==> src/rtl/uart_pkg.sv <==
// Shared UART definitions: receiver FSM states, tick divider, ACK bytes.
// Used by uart_rx_fifo and the PWM command decoder.
package uart_pkg;

    typedef enum logic [2:0] {
        IDLE   = 3'd0,
        START  = 3'd1,
        DATA   = 3'd2,
        PARITY = 3'd3,
        STOP   = 3'd4,
        BREAK  = 3'd5
    } state_t;

    localparam logic [7:0] ACK_OK  = 8'h55;
    localparam logic [7:0] ACK_ERR = 8'hAA;

    // Clocks per sample tick, rounded to nearest.
    function automatic int calc_tick_div(int clk_freq, int baud, int os);
        return (clk_freq + (baud * os) / 2) / (baud * os);
    endfunction

endpackage

==> src/rtl/sync_fifo.sv <==
// First-word fall-through FIFO with registered head output.
// Push while full without a pop is dropped and flagged on drop.
module sync_fifo #(
    parameter int WIDTH = 8,
    parameter int DEPTH = 8
) (
    input  logic                       clk,
    input  logic                       rst_n,
    input  logic                       push,
    input  logic [WIDTH-1:0]           din,
    input  logic                       pop,
    output logic [WIDTH-1:0]           dout,
    output logic                       full,
    output logic                       empty,
    output logic                       drop,
    output logic [$clog2(DEPTH):0]     level
);

    localparam int AW = $clog2(DEPTH);
    localparam logic [AW:0] FULL_LVL = DEPTH[AW:0];

    logic [WIDTH-1:0] mem [DEPTH];
    logic [AW-1:0]    wr_ptr;
    logic [AW-1:0]    rd_ptr;
    logic [AW-1:0]    nxt_rd;
    logic [AW:0]      nxt_lvl;
    logic             push_ok;
    logic             pop_ok;

    assign full    = (level == FULL_LVL);
    assign empty   = (level == '0);
    assign pop_ok  = pop && !empty;
    assign push_ok = push && (!full || pop_ok);
    assign drop    = push && !push_ok;
    assign nxt_rd  = pop_ok ? rd_ptr + AW'(1) : rd_ptr;

    // Next occupancy from the accepted push/pop pair.
    always_comb begin
        nxt_lvl = level;
        case ({push_ok, pop_ok})
            2'b10:   nxt_lvl = level + (AW+1)'(1);
            2'b01:   nxt_lvl = level - (AW+1)'(1);
            default: nxt_lvl = level;
        endcase
    end

    // Storage write; no reset needed for the array.
    always_ff @(posedge clk) begin
        if (push_ok) mem[wr_ptr] <= din;
    end

    // Pointers, level and head register; head holds when empty.
    always_ff @(posedge clk or negedge rst_n) begin
        if (!rst_n) begin
            wr_ptr <= '0;
            rd_ptr <= '0;
            level  <= '0;
            dout   <= '0;
        end else begin
            if (push_ok) wr_ptr <= wr_ptr + AW'(1);
            rd_ptr <= nxt_rd;
            level  <= nxt_lvl;
            if (nxt_lvl != '0) begin
                if (push_ok && (wr_ptr == nxt_rd)) dout <= din;
                else                               dout <= mem[nxt_rd];
            end
        end
    end

endmodule

==> src/rtl/uart_rx_fifo.sv <==
// Oversampling UART receiver with majority voting and a byte FIFO.
// Define UART_RX_PARITY_EN for 8E1 framing; default is 8N1.
module uart_rx_fifo
    import uart_pkg::*;
#(
    parameter int CLK_FREQ   = 12000000,
    parameter int BAUD_RATE  = 115200,
    parameter int OVERSAMPLE = 8,
    parameter int FIFO_DEPTH = 8
) (
    input  logic                          clk,
    input  logic                          rst_n,
    input  logic                          rx,
    output logic [7:0]                    m_data,
    output logic                          m_valid,
    input  logic                          m_ready,
    output logic                          frame_err,
    output logic                          parity_err,
    output logic                          overrun,
    output logic [$clog2(FIFO_DEPTH):0]   fifo_level
);

    localparam int TICK_DIV = calc_tick_div(CLK_FREQ, BAUD_RATE, OVERSAMPLE);
    localparam int TW = $clog2(TICK_DIV);
    localparam int SW = $clog2(OVERSAMPLE);
    localparam logic [TW-1:0] TICK_MAX = TW'(TICK_DIV - 1);
    localparam logic [SW-1:0] S_LO  = SW'(OVERSAMPLE / 2 - 1);
    localparam logic [SW-1:0] S_MID = SW'(OVERSAMPLE / 2);
    localparam logic [SW-1:0] S_HI  = SW'(OVERSAMPLE / 2 + 1);
    localparam logic [SW-1:0] S_END = SW'(OVERSAMPLE - 1);

    state_t        state;
    state_t        state_nxt;
    logic          rx_meta;
    logic          rx_s;
    logic [TW-1:0] tick_cnt;
    logic [SW-1:0] s_cnt;
    logic [2:0]    bit_cnt;
    logic [1:0]    smp;
    logic [7:0]    shreg;
    logic          tick;
    logic          decide;
    logic          bit_end;
    logic          maj;
    logic          push;
    logic          fifo_full;
    logic          fifo_empty;
    logic          par_flag;

    assign tick    = (state != IDLE) && (tick_cnt == TICK_MAX);
    assign decide  = tick && (s_cnt == S_HI);
    assign bit_end = tick && (s_cnt == S_END);
    assign maj     = (smp[0] & smp[1]) | (smp[0] & rx_s) | (smp[1] & rx_s);
    assign m_valid = !fifo_empty;

    // Two-flop synchronizer, idle-high.
    always_ff @(posedge clk or negedge rst_n) begin
        if (!rst_n) begin
            rx_meta <= 1'b1;
            rx_s    <= 1'b1;
        end else begin
            rx_meta <= rx;
            rx_s    <= rx_meta;
        end
    end

    // Tick and sample counters, held at zero while idle.
    always_ff @(posedge clk or negedge rst_n) begin
        if (!rst_n) begin
            tick_cnt <= '0;
            s_cnt    <= '0;
        end else if (state == IDLE) begin
            tick_cnt <= '0;
            s_cnt    <= '0;
        end else if (tick) begin
            tick_cnt <= '0;
            s_cnt    <= (s_cnt == S_END) ? '0 : s_cnt + SW'(1);
        end else begin
            tick_cnt <= tick_cnt + TW'(1);
        end
    end

    // Mid-bit samples, data shift register and bit count.
    always_ff @(posedge clk or negedge rst_n) begin
        if (!rst_n) begin
            smp     <= 2'b11;
            shreg   <= '0;
            bit_cnt <= '0;
        end else begin
            if (tick && (s_cnt == S_LO))  smp[0] <= rx_s;
            if (tick && (s_cnt == S_MID)) smp[1] <= rx_s;
            if (decide && (state == DATA)) shreg <= {maj, shreg[7:1]};
            if (state == IDLE) bit_cnt <= '0;
            else if (bit_end && (state == DATA)) bit_cnt <= bit_cnt + 3'd1;
        end
    end

`ifdef UART_RX_PARITY_EN
    // Latch an even-parity mismatch for the stop-bit decision.
    always_ff @(posedge clk or negedge rst_n) begin
        if (!rst_n) par_flag <= 1'b0;
        else if (state == IDLE) par_flag <= 1'b0;
        else if (decide && (state == PARITY)) par_flag <= ^{shreg, maj};
    end
`else
    assign par_flag = 1'b0;
`endif

    // FSM state register.
    always_ff @(posedge clk or negedge rst_n) begin
        if (!rst_n) state <= IDLE;
        else        state <= state_nxt;
    end

    // Next state, push strobe and error pulses.
    always_comb begin
        state_nxt  = state;
        push       = 1'b0;
        frame_err  = 1'b0;
        parity_err = 1'b0;
        unique case (state)
            IDLE:  if (!rx_s) state_nxt = START;
            START: begin
                if (decide && maj) state_nxt = IDLE;
                else if (bit_end)  state_nxt = DATA;
            end
            DATA: begin
                if (bit_end && (bit_cnt == 3'd7)) begin
`ifdef UART_RX_PARITY_EN
                    state_nxt = PARITY;
`else
                    state_nxt = STOP;
`endif
                end
            end
            PARITY: if (bit_end) state_nxt = STOP;
            STOP: begin
                if (decide) begin
                    if (maj) begin
                        state_nxt = IDLE;
                        if (par_flag) parity_err = 1'b1;
                        else          push       = 1'b1;
                    end else begin
                        frame_err = 1'b1;
                        state_nxt = BREAK;
                    end
                end
            end
            BREAK:   if (rx_s) state_nxt = IDLE;
            default: state_nxt = IDLE;
        endcase
    end

    sync_fifo #(
        .WIDTH (8),
        .DEPTH (FIFO_DEPTH)
    ) u_fifo (
        .clk   (clk),
        .rst_n (rst_n),
        .push  (push),
        .din   (shreg),
        .pop   (m_ready),
        .dout  (m_data),
        .full  (fifo_full),
        .empty (fifo_empty),
        .drop  (overrun),
        .level (fifo_level)
    );

endmodule

==> config.mk <==
export PLATFORM = asap7
export DESIGN_NAME = uart_rx_fifo
export DESIGN_NICKNAME = d
export VERILOG_FILES = /design/src/rtl/uart_pkg.sv /design/src/rtl/sync_fifo.sv /design/src/rtl/uart_rx_fifo.sv
export SDC_FILE = /design/constraint.sdc
export NUM_CORES = 1
export LEC_CHECK = 0
export BUFFER_PORTS_ARGS = -buffer_cell BUFx2_ASAP7_75t_R
export CORE_ASPECT_RATIO = 0.8
export CORE_MARGIN = 2
export CORE_UTILIZATION = 58
export CORNER = TC
export CTS_BUF_LIST = BUFx2_ASAP7_75t_R
export CTS_CLUSTER_DIAMETER = 25
export DETAILED_ROUTE_END_ITERATION = 10
export MAX_ROUTING_LAYER = M5
export PLACE_DENSITY = 0.8
export SLEW_MARGIN = 10
export SYNTH_ARGS = -nofsm -noshare
export SYNTH_HDL_FRONTEND = slang
export SYNTH_SLANG_ARGS = --single-unit
==> constraint.sdc <==
# times in ps, capacitances in fF
create_clock -name clk -period 440 [get_ports clk]
set_clock_uncertainty 15 [all_clocks]
set_input_delay 44 -clock clk [delete_from_list [all_inputs] [get_ports clk]]
set_output_delay 44 -clock clk [all_outputs]
set_load 0.5 [all_outputs]
==> results of run 1 <==
## per-layer routing
layer,vias up,part of all wire (%),global-route usage [%]
M4,25,12,2.221
M7,-,0,-
M6,0,0,-
M3,384,47,14.83
M2,3000,40,19.46
M5,0,1.2,1.463
M1,2105,-,-
## cell families (layout without fill, tap and decap cells)
logic type               Yosys count  count (layout)  share of synthesized area (%)
other                              2              44                         0.1056
adder cells (fa/ha/maj)            2               2                         0.4224
AO/OA/AOI/OAI                    166             167                          24.41
flip-flops                       107             107                          42.20
AND/OR/NAND/NOR                  223             223                          24.76
buffers and inverters             68             105                          5.773
XOR/XNOR                          12              12                          2.323
## worst paths after layout
kind / from / to / slack [ps] / cells past startpoint
max: smp[1] / u_fifo.dout[5] / -7 / 10
min: rst_n / shreg[3] / 8 / 5
max reg2reg: smp[1] / u_fifo.dout[5] / -7 / 10
min reg2reg: rx_meta / rx_s / 21 / 1
max in group asynchronous: rst_n / shreg[2] / 336 / 5
min in group clk: rx / rx_meta / 10 / 5
## synthesized netlist by cell type (5+ instances only)
cell type | number | area share [%]
OR2x2 | 7 | 0.74
OA31x2 | 8 | 2.1
AOI21x1 | 77 | 11
DFFHQNx1 | 64 | 23
OA22x2 | 14 | 2.5
AND2x2 | 97 | 10
OA21x2 | 20 | 2.5
INVx1 | 32 | 1.7
AOI22x1 | 8 | 1.4
XNOR2x2 | 10 | 1.9
NAND2x1 | 15 | 1.6
OAI21x1 | 6 | 0.84
AO21x1 | 21 | 2.2
BUFx2 | 23 | 2.0
OR5x1 | 5 | 0.70
AND4x1 | 7 | 0.86
DFFASRHQNx1 | 43 | 20
OR3x1 | 29 | 3.1
NOR2x1 | 19 | 2.0
AND3x1 | 25 | 2.6
## through the flow
step / instance area, sq um / total power [mW] / std cells / setup slack, ps
floorplan: 84.65 / 0.5953 / 622 / -1.046
CTS: 89.93 / 0.7965 / 731 / -2.141
finish: 90.47 / 0.7956 / 736 / -6.567
global route: 90.47 / 0.8221 / 736 / -13.61
global placement: 86.62 / 0.6473 / 701 / 12.05
detailed placement: 86.62 / 0.6507 / 701 / 1.975
## worst min-delay path: cells and delay by family
kind | cells | cell delay [ps]
buf+inv | 5 | 92
## cell type report
cell class              instances  area [sq um]
clock inverters                 7         1.400
multi-input cells             404         43.36
well taps                      76         2.216
repair buffers                 55         4.418
fillers                       694         45.82
tie cells                      44         1.925
flip-flops and latches        107         34.96
clock buffers                   9        0.6561
inverters                      34         1.531
## flip-flops by register name, summed over array words and instances, names as in the netlist
name / flops
u_fifo.rd_ptr: 3
u_fifo.dout: 8
rx_meta: 1
smp: 2
state: 3
u_fifo.mem: 64
bit_cnt: 3
shreg: 8
rx_s: 1
u_fifo.wr_ptr: 3
s_cnt: 3
tick_cnt: 4
u_fifo.level: 4
## power by group through the flow
stage / clock network, mW / registers [mW] / logic (mW)
after floorplan: 0 / 0.310 / 0.285
after global placement: 0 / 0.313 / 0.334
after detailed placement: 0 / 0.313 / 0.337
after CTS: 0.147 / 0.302 / 0.347
after global routing: 0.155 / 0.303 / 0.364
final: 0.145 / 0.302 / 0.348
## what timing repair did
action,CTS,global route
resized for setup,1,1
setup endpoints to repair,9,9
gates cloned,1,0
setup buffers,4,5
endpoints found under the hold margin,40,0
hold buffers,9,0
pin swaps,5,2
==> run_results.csv, run 1 <==
group,metric,value,unit
status,outcome,"finished, violations left",
status,violations,"negative setup slack",
cts,clockBufferDepth,2,
route,vias_per_cell,7.492,
floorplanning,dieArea,255.0,sq um
setup_path,crit_fanout,8,
yosys,synthCells,580,
layout,final_nets,660,
route,drc,0,
yosys,synthArstFlopShare,40.19,%
cts,cts_buffers,9,
timing,tightest_slew,166.3,ps
setup_path,worstSetupStartpointType,"flop",
grt,grt_max_degree,36,
route,ant_nets,0,
timing,finalSetupViolCount,8,
setup_path,critPathSlowestCell,"DFFASRHQNx1",
route,wire_per_inst,2.186,um
power_and_ir_drop,netSwitchingPower,297.7,uW
timing,whs,8.038,ps
power_and_ir_drop,seqPwrFrac,38.0,%
route,wl,1609,um
power_and_ir_drop,power.density,8794,nW/um^2
timing,setup_slack,-6.567,ps
floorplanning,start_util,60.78,%
floorplanning,ios,20,
yosys,ys.flop_type,"DFFHQNx1",
layout,final_cell_mix,"AND2x2, AOI21x1, DFFHQNx1",
yosys,synth-seq-area-share,42.20,%
setup_path,critPathMaxStageDelay,77,ps
route,route.layer.m2.wl,646,um
timing,rsz0062_at_grt,"true",
cts,numClockSinks,107,
yosys,ys_ff_latch,107,
cts,h-tree-depth,3,
power_and_ir_drop,combPwrFrac,43.8,%
timing,slew_headroom,48.05,%
layout,layout_commonest_cell,"AND2x2",
layout,antenna_cells,0,
power_and_ir_drop,cellLeakagePower,82.41,nW
route,drt_iter0_drc,151,
power_and_ir_drop,pwr-share-clk,18.2,%
layout,syn_to_final_growth,9.204,%
setup_path,cpLargestDelayFamily,"compound AO/OA/AOI/OAI gates",
power_and_ir_drop,p_int,497.8,uW
timing,setup_tns,-36.83,ps
floorplanning,die_w,17.36,um
setup_path,critPathBufInv,1,
floorplanning,die_h,14.69,um
timing,hold_violations,0,
setup_path,required,485,ps
cts,clk_latency,78,ps
flow_run,drv_cap,0,
floorplanning,num_rows,38,
placement,gp_congestion,0.6391,
grt,grt_usage,10.18,%
power_and_ir_drop,p_sw_share,37.42,%
route,dr_wl_m3,755,um
setup_path,cp.arrival,491,ps
hold_path,hp-class,"input port to asynchronous set/reset pin",
floorplanning,coreArea,136.3,sq um
timing,clock.fmax,2.239,GHz
power_and_ir_drop,peakVddDrop,2.868,mV
route,m4WireLength,186,um
timing,fin_crit_sh,101.5,%
placement,dpl.hpwl,1145,um
setup_path,worstSetupPathType,"flop to flop",
cts,clkTransAtPathRegs,58,ps
layout,drive_above_1_share,37.88,%
layout,fin_util,66.38,%
grt,grt_pass1_vias,5000,
route,dr.pass1.iters,4,
cts,cts_tree,"done",
yosys,ys_warn_count,1,
timing,drv_slew,0,
grt,grt_overflow_total,0,
setup_path,crit_chain,"MAJx3 > OR5x2 > OAI21x1 > INVx3 > FAx1 > NAND2x1 > AO21x1 > AO211x2 > NOR2x2 > OA31x2",
yosys,ys_types,48,
grt,grt_pass1_wl,2562,um
yosys,syn_area_per_cell,0.1428,sq um
route,num_vias,5514,
placement,portBuffers,18,
timing,layout_min_cycle_time,446.6,ps
setup_path,end_kind,"flop",
cts,cts_root_buf,"BUFx2",
yosys,synth_area,82.84,sq um
(Power assumes the default switching activity.)
==> inputs of run 2 (changes only) <==
--- a/config.mk
+++ b/config.mk
@@ -5,6 +5,7 @@
 export SDC_FILE = /design/constraint.sdc
 export NUM_CORES = 1
 export LEC_CHECK = 0
+export ABC_AREA = 1
 export BUFFER_PORTS_ARGS = -buffer_cell BUFx2_ASAP7_75t_R
 export CORE_ASPECT_RATIO = 0.8
 export CORE_MARGIN = 2
==> run_results.csv, run 2 <==
group,metric,value,unit
status,outcome,"completed",
timing,drv_slew,0,
placement,portBuffers,18,
route,dr.pass1.iters,4,
placement,placedInstanceArea,96.37,sq um
placement,gp_congestion,0.6695,
hold_path,hold_start,"rx",
layout,drive_above_1_share,17.47,%
power_and_ir_drop,power.density,12140,nW/um^2
layout,syn_to_final_growth,9.643,%
hold_path,min_path_cells,5,
yosys,synthXorXnorAreaFrac,2.659,%
timing,hold_violations,0,
yosys,ys_warn_count,1,
yosys,synth_top_area_cell,"DFFHQNx1",
route,num_vias,6016,
setup_path,worstSetupStartpointType,"flop",
cts,cts_buffers,9,
layout,largest_reg_flops,64,
yosys,synth-seq-area-share,38.41,%
layout,largest_registers,"u_fifo.mem (64), shreg (8), u_fifo.dout (8)",
setup_path,end_kind,"flop",
grt,grt_pass1_wl,2653,um
cts,clockBufferDepth,2,
yosys,ys_ff_latch,107,
route,wire_per_inst,1.857,um
setup_path,crit_chain,"AND2x4 > AO21x1 > BUFx3 > NOR2x2 > XOR2x2 > BUFx3 > AOI21x1 > OAI21x1 > NAND2x1 > NAND2x1 > NAND2x1 > OAI21x1 > NAND2x2",
timing,tightest_slew,143.2,ps
grt,grt_pass1_vias,5462,
yosys,synthArstFlopShare,40.19,%
cts,clkTransAtPathRegs,56,ps
grt,grt_usage,9.657,%
route,wl,1647,um
layout,antenna_cells,0,
setup_path,r2r_slack,12,ps
flow_run,drv_cap,0,
setup_path,cp.arrival,472,ps
yosys,synth_compound_area_share,22.06,%
layout,fill_cells,742,
setup_path,worstSetupPathType,"flop to flop",
hold_path,hp-class,"input port to flop",
yosys,ys_top_cells_by_area,"DFFHQNx1, DFFASRHQNx1, NOR2x1",
cts,cts_root_buf,"BUFx2",
yosys,syn_area_per_cell,0.1268,sq um
setup_path,required,484,ps
grt,grt_overflow_total,0,
yosys,ys_types,37,
timing,setup_slack,12.01,ps
yosys,synth_comb_area_leader,"simple AND/OR/NAND/NOR gates",
layout,top_register,"u_fifo.mem",
timing,slew_headroom,55.24,%
floorplanning,die_w,18.01,um
placement,dpl.hpwl,1163,um
yosys,synth_area,91.02,sq um
floorplanning,ios,20,
placement,post-place-ws,0.9850,ps
layout,stdcell_area,99.80,sq um
grt,grt_max_degree,33,
layout,final_nets,807,
setup_path,critPathMostFrequentCell,"NAND2x1",
yosys,synthTopCellsByCount,"INVx1, NOR2x1, NAND2x1, AO21x1",
timing,rsz0062_at_grt,"true",
yosys,synth_most_common_cell,"INVx1",
yosys,synth-adder-area-share,0.3684,%
floorplanning,die_h,15.21,um
route,ant_nets,0,
setup_path,r2r_cells,13,
setup_path,critPathMaxStageDelay,83,ps
floorplanning,dieArea,273.8,sq um
timing,finalSetupViolCount,0,
yosys,ys.flop_type,"DFFHQNx1",
setup_path,rr_startpoint,"u_fifo.level[2]",
setup_path,critPathSlowestCell,"DFFASRHQNx1",
cts,h-tree-depth,3,
yosys,synthCells,718,
power_and_ir_drop,peakVddDrop,6.589,mV
setup_path,crit_fanout,10,
floorplanning,num_rows,40,
timing,fin_crit_sh,97.27,%
power_and_ir_drop,cellLeakagePower,78.63,nW
cts,clk_latency,76,ps
route,vias_per_cell,6.782,
cts,numClockSinks,107,
layout,regArea,34.96,sq um
timing,layout_min_cycle_time,428.0,ps
layout,final_cell_mix,"INVx1, NOR2x1, NAND2x1",
route,drc,0,
cts,cts_tree,"done",
setup_path,startpoint,"u_fifo.level[2]",
layout,layout_commonest_cell,"INVx1",
floorplanning,coreArea,150.5,sq um
route,drt_iter0_drc,123,
floorplanning,start_util,60.49,%
timing,clock.fmax,2.337,GHz
yosys,yosys.area_share.simple,27.78,%
layout,multiInputGateArea,48.25,sq um
yosys,synth_top_area_share,20.50,%
==> run 2: worst max-delay path, delay by kind of cell, from the launching register on <==
family	cells	cell delay [ps]
AND/OR/NAND/NOR	6	109
buffers and inverters	2	70
AO/OA/AOI/OAI	4	78
flip-flops	1	83
XOR/XNOR	1	49
==> run 2: report_power, final <==
group | total [mW] | internal (mW) | switching (mW) | leakage, nW
clock | 0.138 | 0.0318 | 0.106 | 1.50
combinational | 0.766 | 0.286 | 0.479 | 56.5
sequential | 0.308 | 0.293 | 0.0146 | 20.6
total | 1.21 | 0.612 | 0.600 | 78.6
==> run 2: kinds of logic (layout without fill, tap and decap cells) <==
logic type,count (synthesis),count (layout)
buf+inv,146,193
compound gates,193,193
fa+ha+maj,2,2
simple gates,253,253
flops,107,107
xor+xnor,15,15
other cells,2,44
==> run 2: path summary, 6_finish.rpt <==
kind,endpoint
min,rx_meta
max reg2reg,u_fifo.dout[5]
max,u_fifo.dout[5]
max in group asynchronous,u_fifo.rd_ptr[0]
min reg2reg,rx_s
min in group asynchronous,u_fifo.rd_ptr[1]
==> run 2: metal layers <==
| metal | GRT usage [%] | vias up | routed length (um) |
|---|---|---|---|
| M7 | - | - | 0 |
| M6 | - | 0 | 0 |
| M5 | 1.591 | 0 | 27 |
| M4 | 2.008 | 29 | 155 |
| M3 | 14.70 | 293 | 803 |
| M2 | 17.70 | 3322 | 661 |
| M1 | - | 2372 | - |
==> run 2: timing repair <==
item | 4_1_cts | 5_1_grt
resized for setup | 0 | 1
hold endpoints to repair | 40 | 0
endpoints found under the setup margin | 8 | 8
hold buffers | 8 | 0
setup buffers | 2 | 9
pin swaps | 1 | 12
==> run 2: layout make-up <==
type	instances	area share, %
tap	80	2.337
inverter	113	5.142
clock inverter	7	1.096
tie	44	1.928
sequential	107	35.03
multi-input combinational	463	48.34
clock buffer	9	0.6574
timing repair buffer	64	5.464
==> run 2: through the flow <==
step	util [%]	hold slack [ps]	setup TNS [ps]	power (mW)	instances
final	66.33	11.12	0	1.212	887
after global routing	66.33	3.396	-4.518	1.256	887
after CTS	65.72	5.316	0	1.203	878
after detailed placement	64.05	32.83	0	1.068	852
after global placement	64.05	32.88	0	1.059	852
after floorplan	-	2.332	-181.8	0.9654	760
==> inputs of run 3 (changes only) <==
--- a/config.mk
+++ b/config.mk
@@ -16,6 +16,7 @@
 export DETAILED_ROUTE_END_ITERATION = 10
 export MAX_ROUTING_LAYER = M5
 export PLACE_DENSITY = 0.8
+export SETUP_SLACK_MARGIN = 30.0
 export SLEW_MARGIN = 10
 export SYNTH_ARGS = -nofsm -noshare
 export SYNTH_HDL_FRONTEND = slang
==> run_results.csv, run 3 (synthesized netlist as in run 2, its figures left out) <==
group,metric,value,unit
setup_path,crit_fanout,23,
hold_path,hold_start,"rx",
placement,portBuffers,18,
hold_path,holdPathEnd,"rx_meta",
layout,fill_cells,740,
setup_path,required,485,ps
route,ant_nets,0,
layout,largest_reg_flops,64,
layout,largest_registers,"u_fifo.mem (64), shreg (8), u_fifo.dout (8)",
layout,multiInputGateArea,48.42,sq um
cts,clkTransAtPathRegs,56,ps
timing,finalSetupViolCount,0,
placement,gp_congestion,0.6695,
cts,cts_root_buf,"BUFx2",
placement,dpl.hpwl,1163,um
flow_run,drv_cap,0,
layout,final_nets,817,
grt,grt_max_degree,33,
cts,h-tree-depth,3,
route,wire_per_inst,1.866,um
layout,regArea,34.96,sq um
layout,drive_above_1_share,19.09,%
layout,stdcell_area,100.9,sq um
timing,drv_slew,0,
timing,hold_violations,0,
floorplanning,num_rows,40,
layout,syn_to_final_growth,10.84,%
setup_path,r2r_slack,25,ps
placement,post-place-ws,0.9850,ps
timing,layout_min_cycle_time,414.9,ps
route,num_vias,6149,
route,dr.pass1.iters,4,
power_and_ir_drop,peakVddDrop,6.215,mV
setup_path,worstSetupStartpointType,"flop",
layout,fin_util,67.05,%
power_and_ir_drop,power.density,12100,nW/um^2
power_and_ir_drop,cellLeakagePower,80.79,nW
timing,slew_headroom,57.54,%
setup_path,r2r_cells,13,
timing,fin_crit_sh,94.28,%
floorplanning,die_w,18.01,um
route,drc,0,
floorplanning,start_util,60.49,%
layout,top_register,"u_fifo.mem",
floorplanning,coreArea,150.5,sq um
layout,layout_commonest_cell,"INVx1",
route,wl,1674,um
cts,cts_buffers,9,
grt,grt_pass1_vias,5558,
layout,antenna_cells,0,
grt,grt_pass1_wl,2704,um
timing,tightest_slew,135.9,ps
placement,placedInstanceArea,96.37,sq um
floorplanning,ios,20,
layout,final_cell_mix,"INVx1, NOR2x1, NAND2x1",
route,vias_per_cell,6.855,
cts,numClockSinks,107,
setup_path,worstSetupPathType,"flop to flop",
grt,grt_overflow_total,0,
timing,rsz0062_at_grt,"true",
setup_path,cp.arrival,460,ps
floorplanning,dieArea,273.8,sq um
hold_path,min_path_cells,5,
setup_path,end_kind,"flop",
cts,clockBufferDepth,2,
hold_path,hp-class,"input port to flop",
power_and_ir_drop,p_total,1.220,mW
route,drt_iter0_drc,112,
timing,clock.fmax,2.411,GHz
setup_path,r2r-end,"u_fifo.dout[4]",
floorplanning,die_h,15.21,um
cts,cts_tree,"done",
setup_path,rr_startpoint,"u_fifo.level[1]",
status,outcome,"completed",
grt,grt_usage,9.827,%
cts,clk_latency,77,ps
timing,setup_slack,25.15,ps
-- run 3: changes by cell type in the layout (fill, tap and decap cells not counted), sizes merged --
cell	previous run	this run
BUF	73	83
-- run 3: power breakdown --
part	internal, mW	switching [mW]	total [mW]
combinational	0.292	0.483	0.776
sequential	0.293	0.0134	0.307
clock	0.0318	0.106	0.138
-- run 3: metrics by stage --
step / TNS [ps] / hold WS (ps) / cells
after global routing: 0 / 3.396 / 897
after floorplan: -181.8 / 2.332 / 760
final: 0 / 10.46 / 897
after global placement: 0 / 32.88 / 852
after CTS: 0 / 5.316 / 896
after detailed placement: 0 / 32.83 / 852
-- run 3: per-layer routing --
metal / track usage [%] / vias to the layer above / wire length, um
M7: - / - / 0
M6: - / 0 / 0
M5: 1.532 / 0 / 25
M4: 1.993 / 27 / 154
M3: 15.22 / 320 / 826
M2: 17.83 / 3410 / 668
M1: - / 2392 / -
-- run 3: how the worst max path moves through the flow --
stage                    start              to
2_1_floorplan         state[2]  u_fifo.dout[0]
3_3_place_gp       tick_cnt[2]  u_fifo.dout[3]
3_5_place_dp       tick_cnt[2]  u_fifo.dout[3]
4_1_cts            tick_cnt[0]  u_fifo.dout[0]
5_1_grt            tick_cnt[0]  u_fifo.dout[0]
6_report       u_fifo.level[1]  u_fifo.dout[4]
-- run 3: area by class of cell --
type / instances / share of cell area (%)
tie cells: 44 / 1.908
repair buffers: 74 / 6.301
flip-flops and latches: 107 / 34.65
inverters: 113 / 5.101
multi-input cells: 463 / 47.99
well taps: 80 / 2.312
clock inverters: 7 / 1.084
clock buffers: 9 / 0.6503
-- run 3: critical path, cell delays in order, from the launching register on --
cell and delay (ps):
DFFASRHQNx1 76, AND2x4 28, AO21x1 26, BUFx3 30, XOR2x2 46, BUFx6f 35, NAND2x1 17, AOI21x1 17
OAI21x1 16, NAND2x1 20, NAND2x1 12, NAND2x1 17, OAI21x1 17, NAND2x2 15
-- run 3: what timing repair did --
action,CTS,global route
hold buffers,8,0
pin swaps,19,5
endpoints found under the setup margin,8,16
endpoints found under the hold margin,40,0
setup buffers,20,1
gates resized for setup,5,2
